### src/rtl/wb_master_ctrl.sv
// Single-outstanding Wishbone classic master with a valid/ready command port.
// Waits for ack/err to drop before re-strobing; every phase is bounded by TIMEOUT.
module wb_master_ctrl #(
    parameter int AW      = 32,
    parameter int DW      = 32,
    parameter int TIMEOUT = 16
) (
    input  logic          clk_i,
    input  logic          rst_i,
    input  logic          cmd_valid_i,
    output logic          cmd_ready_o,
    input  logic          cmd_we_i,
    input  logic [AW-1:0] cmd_adr_i,
    input  logic [DW-1:0] cmd_dat_i,
    output logic          rsp_valid_o,
    output logic [DW-1:0] rsp_dat_o,
    output logic          rsp_err_o,
    output logic          rsp_tmo_o,
    output logic          cyc_o,
    output logic          stb_o,
    output logic          we_o,
    output logic [AW-1:0] adr_o,
    output logic [DW-1:0] dat_o,
    input  logic [DW-1:0] dat_i,
    input  logic          ack_i,
    input  logic          err_i
);

    localparam int CW = $clog2(TIMEOUT) + 1;
    localparam logic [CW-1:0] LAST = CW'(TIMEOUT - 1);

    typedef enum logic [1:0] {
        IDLE,
        REQ,
        RELEASE
    } state_t;

    state_t          state;
    logic [CW-1:0]   cnt;
    logic [DW-1:0]   res_dat;
    logic            res_err;
    logic            res_tmo;

    assign cmd_ready_o = (state == IDLE);

    always_ff @(posedge clk_i) begin
        if (rst_i) begin
            state       <= IDLE;
            cnt         <= '0;
            res_dat     <= '0;
            res_err     <= 1'b0;
            res_tmo     <= 1'b0;
            cyc_o       <= 1'b0;
            stb_o       <= 1'b0;
            we_o        <= 1'b0;
            adr_o       <= '0;
            dat_o       <= '0;
            rsp_valid_o <= 1'b0;
            rsp_dat_o   <= '0;
            rsp_err_o   <= 1'b0;
            rsp_tmo_o   <= 1'b0;
        end else begin
            // Response fields are only non-zero during the single pulse cycle
            rsp_valid_o <= 1'b0;
            rsp_dat_o   <= '0;
            rsp_err_o   <= 1'b0;
            rsp_tmo_o   <= 1'b0;
            unique case (state)
                IDLE: begin
                    if (cmd_valid_i) begin
                        we_o  <= cmd_we_i;
                        adr_o <= cmd_adr_i;
                        dat_o <= cmd_dat_i;
                        cyc_o <= 1'b1;
                        stb_o <= 1'b1;
                        cnt   <= '0;
                        state <= REQ;
                    end
                end
                REQ: begin
                    if (err_i) begin
                        res_dat <= '0;
                        res_err <= 1'b1;
                        res_tmo <= 1'b0;
                        cyc_o   <= 1'b0;
                        stb_o   <= 1'b0;
                        cnt     <= '0;
                        state   <= RELEASE;
                    end else if (ack_i) begin
                        res_dat <= we_o ? '0 : dat_i;
                        res_err <= 1'b0;
                        res_tmo <= 1'b0;
                        cyc_o   <= 1'b0;
                        stb_o   <= 1'b0;
                        cnt     <= '0;
                        state   <= RELEASE;
                    end else if (cnt == LAST) begin
                        res_dat <= '0;
                        res_err <= 1'b1;
                        res_tmo <= 1'b1;
                        cyc_o   <= 1'b0;
                        stb_o   <= 1'b0;
                        cnt     <= '0;
                        state   <= RELEASE;
                    end else if (cnt != '1) begin
                        cnt <= cnt + 1'b1;
                    end
                end
                RELEASE: begin
                    if (!ack_i && !err_i) begin
                        rsp_valid_o <= 1'b1;
                        rsp_dat_o   <= res_dat;
                        rsp_err_o   <= res_err;
                        rsp_tmo_o   <= res_tmo;
                        state       <= IDLE;
                    end else if (cnt == LAST) begin
                        // Slave never released: report a timeout, drop data
                        rsp_valid_o <= 1'b1;
                        rsp_dat_o   <= '0;
                        rsp_err_o   <= 1'b1;
                        rsp_tmo_o   <= 1'b1;
                        state       <= IDLE;
                    end else if (cnt != '1) begin
                        cnt <= cnt + 1'b1;
                    end
                end
                default: state <= IDLE;
            endcase
        end
    end

endmodule

### config.mk
export PLATFORM = ihp-sg13g2
export DESIGN_NAME = wb_master_ctrl
export DESIGN_NICKNAME = d
export VERILOG_FILES = /design/src/rtl/wb_master_ctrl.sv
export SDC_FILE = /design/constraint.sdc
export NUM_CORES = 1
export LEC_CHECK = 0
export BUFFER_PORTS_ARGS = -buffer_cell sg13g2_buf_4
export CAP_MARGIN = 20
export CORE_UTILIZATION = 50
export CTS_CLUSTER_DIAMETER = 120
export DETAILED_ROUTE_END_ITERATION = 6
export PLACE_DENSITY = 0.86
export SYNTH_ARGS = -nofsm -noshare
export SYNTH_HDL_FRONTEND = slang
export SYNTH_SLANG_ARGS = --single-unit
### constraint.sdc
create_clock -name clk_i -period 2.2 [get_ports clk_i]
set_input_delay 0.44 -clock clk_i [delete_from_list [all_inputs] [get_ports clk_i]]
set_output_delay 0.44 -clock clk_i [all_outputs]
set_load 0.05 [all_outputs]
# [After elaboration in Yosys (flattened, before gate mapping)]
# Index checks and enable logic that the tools add are counted.
[totals] ff_bits=142 inputBits=102 out_inout_bits=103
[op_classes] mux=32 reduce_logical=14 eq_ne=9 n_bitwise=2 addsub=1
[ops] cell="32-bit two-way mux" n=4
[ops] cell="5-bit two-way mux" n=7
[ops] cell="5-bit case mux with 3 select lines" n=1
[ops] cell="1-bit two-way mux" n=12
[ops] cell="2-bit two-way mux" n=6
[ops] cell="2-bit != test (second input constant)" n=3
[ops] cell="2-bit case mux with 3 select lines" n=1
[ops] cell="3-bit AND reduction" n=2
[ops] cell="3-bit nonzero test" n=2
[ops] cell="5-bit by 1-bit adder with 5-bit output (second input constant)" n=1
[ops] cell="5-bit by 4-bit == test with 1-bit output (second input constant)" n=1
[ops] cell="5-bit != test (second input constant)" n=1
[ops] cell="4-bit != test (second input constant)" n=1
[ops] cell="2-bit AND reduction" n=2
[ops] cell="4-bit AND reduction" n=1
[ops] cell="3-bit != test (second input constant)" n=1
[ops] cell="3-bit OR reduction" n=1
[ops] cell="2-bit by 1-bit == test with 1-bit output (second input constant)" n=1
[ops] cell="2-bit == test (second input constant)" n=1
[ops] cell="1-bit zero test" n=2
[ops] cell="2-bit zero test" n=1
[ops] cell="1-bit NOT" n=2
[ops] cell="1-bit case mux with 2 select lines" n=1
[ops] cell="2-bit nonzero test" n=1
[ops] cell="other kinds (2)" n=2

# [Longest topological paths before layout]
[logic_depth] ltp_word=6 depth_mapped=10 ltp_nobuf=5

# [Least setup slack after synthesis]
# Ideal clock, no wire load.
[synth_timing] path_kind="reg-to-reg" from="register state[0]" to="register dat_o[10]" path_slack_ns=0.926 path_buffers=3 arrival_ns=1.148 stages_incl_launch_ff=8 t_required_ns=2.074 period_less_slack_ns=1.274 path_cell_list="dfrbpq_1 nor2_1 and2_1 buf_2 buf_4 buf_2 nand2_1 a21oi_1"
[synth_between] elab_chain_len=2
[synth_rtl] item="from (decl)" line="38" source="state_t state;"
[synth_rtl] item="from (signal assigned)" line="48" source="state <= IDLE;"
[synth_rtl] item="from (signal assigned)" line="77" source="state <= REQ;"
[synth_rtl] item="from (signal assigned)" line="88" source="state <= RELEASE;"
[synth_rtl] item="2-bit zero test"
[synth_rtl] item="named net cmd_ready_o" line="11" source="output logic cmd_ready_o,"
[synth_rtl] item="2-bit AND reduction (no line)"
[synth_rtl] item="to (signal assigned)" line="73" source="dat_o <= cmd_dat_i;"
[synth_rtl] item="to (decl)" line="23" source="output logic [DW-1:0] dat_o,"
# The timed path passes the listed nets, and every way through them passes these cells.
# A chain may end at the register's enable or synchronous reset.

# [Worst setup path in the final report]
[layout_timing] from="register cnt[2]" to="register res_dat[19]"
[layout_between] elab_chain_len=3
[layout_rtl] item="from (decl)" line="39" source="logic [CW-1:0] cnt;"
[layout_rtl] item="from (signal assigned)" line="106" source="cnt <= cnt + 1'b1;"
[layout_rtl] item="from (signal assigned)" line="124" source="cnt <= cnt + 1'b1;"
[layout_rtl] item="5-bit by 4-bit == test with 1-bit output" line="97" source="end else if (cnt == LAST) begin"
[layout_rtl] item="3-bit nonzero test (no line)"
[layout_rtl] item="2-bit AND reduction (no line)"
[layout_rtl] item="to (signal assigned)" line="90" source="res_dat <= we_o ? '0 : dat_i;"
[layout_rtl] item="to (decl)" line="40" source="logic [DW-1:0] res_dat;"
# Every way passes these cells.

==> reports/qor.txt <==
outcome: finished, violations left
violations in the final reports: fanout limit
count of port buffers added during placement: 204
initial detailed-routing violation count: 283
Synth Cell Area: 0.0107 mm2
max_slew headroom: 80.5%
Critical Path, Cell by Cell: and4_1, and2_1, o21ai_1, buf_8, buf_1, buf_1, o21ai_1
setup skew after layout: 0.0119 ns
maximum single-stage delay on the critical path: 0.36 ns
maximum number of pins on one net before global-route repair: 17
Yosys warning total: 1
Clock Path Buffers: 3
Resize count post-CTS: 0
TritonCTS clock tree: built
via density per instance: 5.11
leakage power of the design: 434 nW
CP max stage cell: sg13g2_o21ai_1
H-Tree Level Count: 5
share of post-route cells with drive strength above 1: 26.3%
antenna viol nets, final: 0
proportion of netlist area held by the largest area contributor: 64.7%
Post CTS Setup Buffer Count: 0
number of tap cells added at floorplan: 0
most frequent cell after synthesis: sg13g2_nand2_1
Peak VDD IR: 9040 uV
cell type group with the largest total delay on the critical path: buffers and inverters
Least-Margin Pin Slew: 0.490 ns
CP Data Arrival Time: 1.76 ns
total clock buffers created by CTS: 49
area added between synthesis and finish: 51.4%
hold bufs inserted after CTS: 0
ranking of synthesized cells by instance count: sg13g2_nand2_1, sg13g2_dfrbpq_1, sg13g2_a21oi_1, sg13g2_o21ai_1, sg13g2_and2_1
vias in the first global route: 5200
number of instances in the synthesized netlist: 575
overall die area: 0.0330 mm2
crit share post-route: 69.3%
count of fill cells added during filler insertion: 857
Worst Hold Class: in2reg
core box area: 0.0210 mm2
Most used DFF post-synth: sg13g2_dfrbpq_1
setup ws final: 0.674 ns
Reg2Reg Depth: 7
flip-flop and latch count after synthesis: 142
Worst setup EP type: flip-flop
Min-Delay Startpoint: dat_i[20]
count of vias placed by the detailed router: 5122
cell taking the most area after synthesis: sg13g2_dfrbpq_1
DR WL/cell: 24.8 um
number of cells after detailed placement: 939
Clk Tree Root Cell: sg13g2_buf_8
wire length of the first global-routing pass: 38000 um
number of distinct library cells after synthesis: 28
setup slack at placement: 0.456 ns
clock transition time at the flip-flop clock pins of the worst setup and hold paths: 0.03 ns
global routing usage summed across all routing layers: 10.2%
largest fanout of any net on the critical path: 7
overall power consumption: 7.34 mW
Final Slew Violations: 0
Seq/Total Area, Yosys: 64.7%
Final min period: 1.53 ns
Max-Cap Viols: 0
number of cells on the worst hold path: 3
pins over their fanout limit: 1
number of detailed-routing iterations run before antenna repair: 4
DR DRC count: 0
Avg Inst Size Synth: 18.7 um2
Worst Path Class, Setup: reg2reg
required time reported for the critical path endpoint: 2.44 ns
worst reg2reg path startpoint: cnt[2]$_SDFFE_PP0P_
net count reported at finish: 1092
r2r endpoint: res_dat[19]$_SDFFE_PP0P_
RSZ-0062 raised after global routing: false
initial antenna violation count: 0
worst reg-to-reg setup slack: 0.67 ns
Min-Delay Endpoint: res_dat[20]$_SDFFE_PP0P_
starting density of the core: 51.3%
Power Density: 451 mW/mm2
Fmax: 656 MHz
GR Overflow Total: 0
Fin. Hold Viols: 0
latest clock arrival within the worst-skew pair: 0.37 ns
height of the die: 182 um
routed wire length: 24800 um
Non-Filler Instances: 1002
synth top area cells: sg13g2_dfrbpq_1, sg13g2_nand2_1, sg13g2_a21oi_1, sg13g2_o21ai_1, sg13g2_and2_1
Cell Rows: 38
half-perimeter wire length of the detailed placement result: 18700 um
ports placed on the boundary: 205
number of sinks driven by the clock tree: 142
startpoint types: flip-flop
Sum Neg Setup Slack: 0 ns
ant diodes: 0
Die X: 182 um
placer congestion estimate: 0.533
Buffers & Inverters on Critical Path: 3
final setup violation count: 0
-- how the worst max path moves through the flow --
stage / from / end / cells after the start
CTS: cnt[2]$_SDFFE_PP0P_ / res_dat[16]$_SDFFE_PP0P_ / 7
global route: state[0]$_SDFFE_PP0P_ / res_dat[16]$_SDFFE_PP0P_ / 6
detailed placement: err_i / res_dat[16]$_SDFFE_PP0P_ / 8
floorplan: state[0]$_SDFFE_PP0P_ / dat_o[10]$_SDFFE_PP0P_ / 7
finish: cnt[2]$_SDFFE_PP0P_ / res_dat[19]$_SDFFE_PP0P_ / 7
global placement: err_i / res_dat[17]$_SDFFE_PP0P_ / 8
-- kinds of logic after synthesis --
logic type             Yosys count  share of synthesized area (%)
DFF                            142                           64.7
and+or+nand+nor                259                           19.4
other                            1                         0.0675
buffers and inverters           54                           5.44
AOI/OAI and AO/OA              119                           10.4
-- report_power, final --
part	switching [mW]	total [mW]	internal, mW
clock network	0.945	3.12	2.17
logic	0.348	0.573	0.225
registers	0.0349	3.65	3.61
-- per-stage QoR --
stage	hold slack, ns	area, um2	utilization, %
after detailed placement	0.260	14700	70.1
final	0.240	16300	77.6
after global routing	0.207	16300	77.6
after global placement	0.260	14700	70.1
after CTS	0.226	16300	77.6
after floorplan	0.255	11800	-
-- layer usage --
layer	track usage, %	wire length, um	vias up
Metal5	0	0	-
Metal3	13.1	9140	126
Metal2	29.5	14800	2284
Metal4	0.0136	922	0
Metal1	-	-	2712
-- worst register-to-register path, stage by stage, from the launching register on --
cell and delay (ns):
sg13g2_dfrbpq_1 0.22, sg13g2_and4_1 0.13, sg13g2_and2_1 0.13, sg13g2_o21ai_1 0.36, sg13g2_buf_8 0.18, sg13g2_buf_1 0.15, sg13g2_buf_1 0.15, sg13g2_o21ai_1 0.09
-- flip-flops by register name (all words and copies together), names as in the netlist, 2 cells and up --
signal and cells:
adr_o 32, cnt 5, dat_o 32, res_dat 32, rsp_dat_o 32, state 2
-- cells in the final DEF (no fill, tap or decap) --
cell type / n
sg13g2_nor2_2: 1
sg13g2_or3_1: 1
sg13g2_nand2b_1: 1
sg13g2_o21ai_1: 38
sg13g2_and3_1: 1
sg13g2_nor2_1: 9
sg13g2_nor4_2: 1
sg13g2_nand4_1: 1
sg13g2_inv_1: 22
sg13g2_buf_4: 204
sg13g2_nand2_1: 166
sg13g2_and4_1: 1
sg13g2_a21o_1: 4
sg13g2_buf_2: 4
sg13g2_nor2b_1: 3
sg13g2_buf_8: 34
sg13g2_nor3_1: 3
sg13g2_buf_16: 16
sg13g2_a21oi_1: 73
sg13g2_inv_2: 1
sg13g2_dfrbpq_1: 142
sg13g2_nand2b_2: 1
sg13g2_nand3_1: 33
sg13g2_nor3_2: 2
sg13g2_buf_1: 59
sg13g2_and2_1: 35
sg13g2_a221oi_1: 4
sg13g2_tiehi: 142
-- final cells by class --
type | instances | area, um2 | area share (%)
Multi-Input combinational cell | 378 | 3200 | 19.7
Clock buffer | 49 | 1500 | 9.25
Sequential cell | 142 | 6960 | 42.8
Inverter | 9 | 50.8 | 0.312
Timing Repair Buffer | 268 | 3450 | 21.2
Clock inverter | 14 | 76.2 | 0.469
Tie cell | 142 | 1030 | 6.34
No activity file was read; power rests on OpenSTA's default activity.
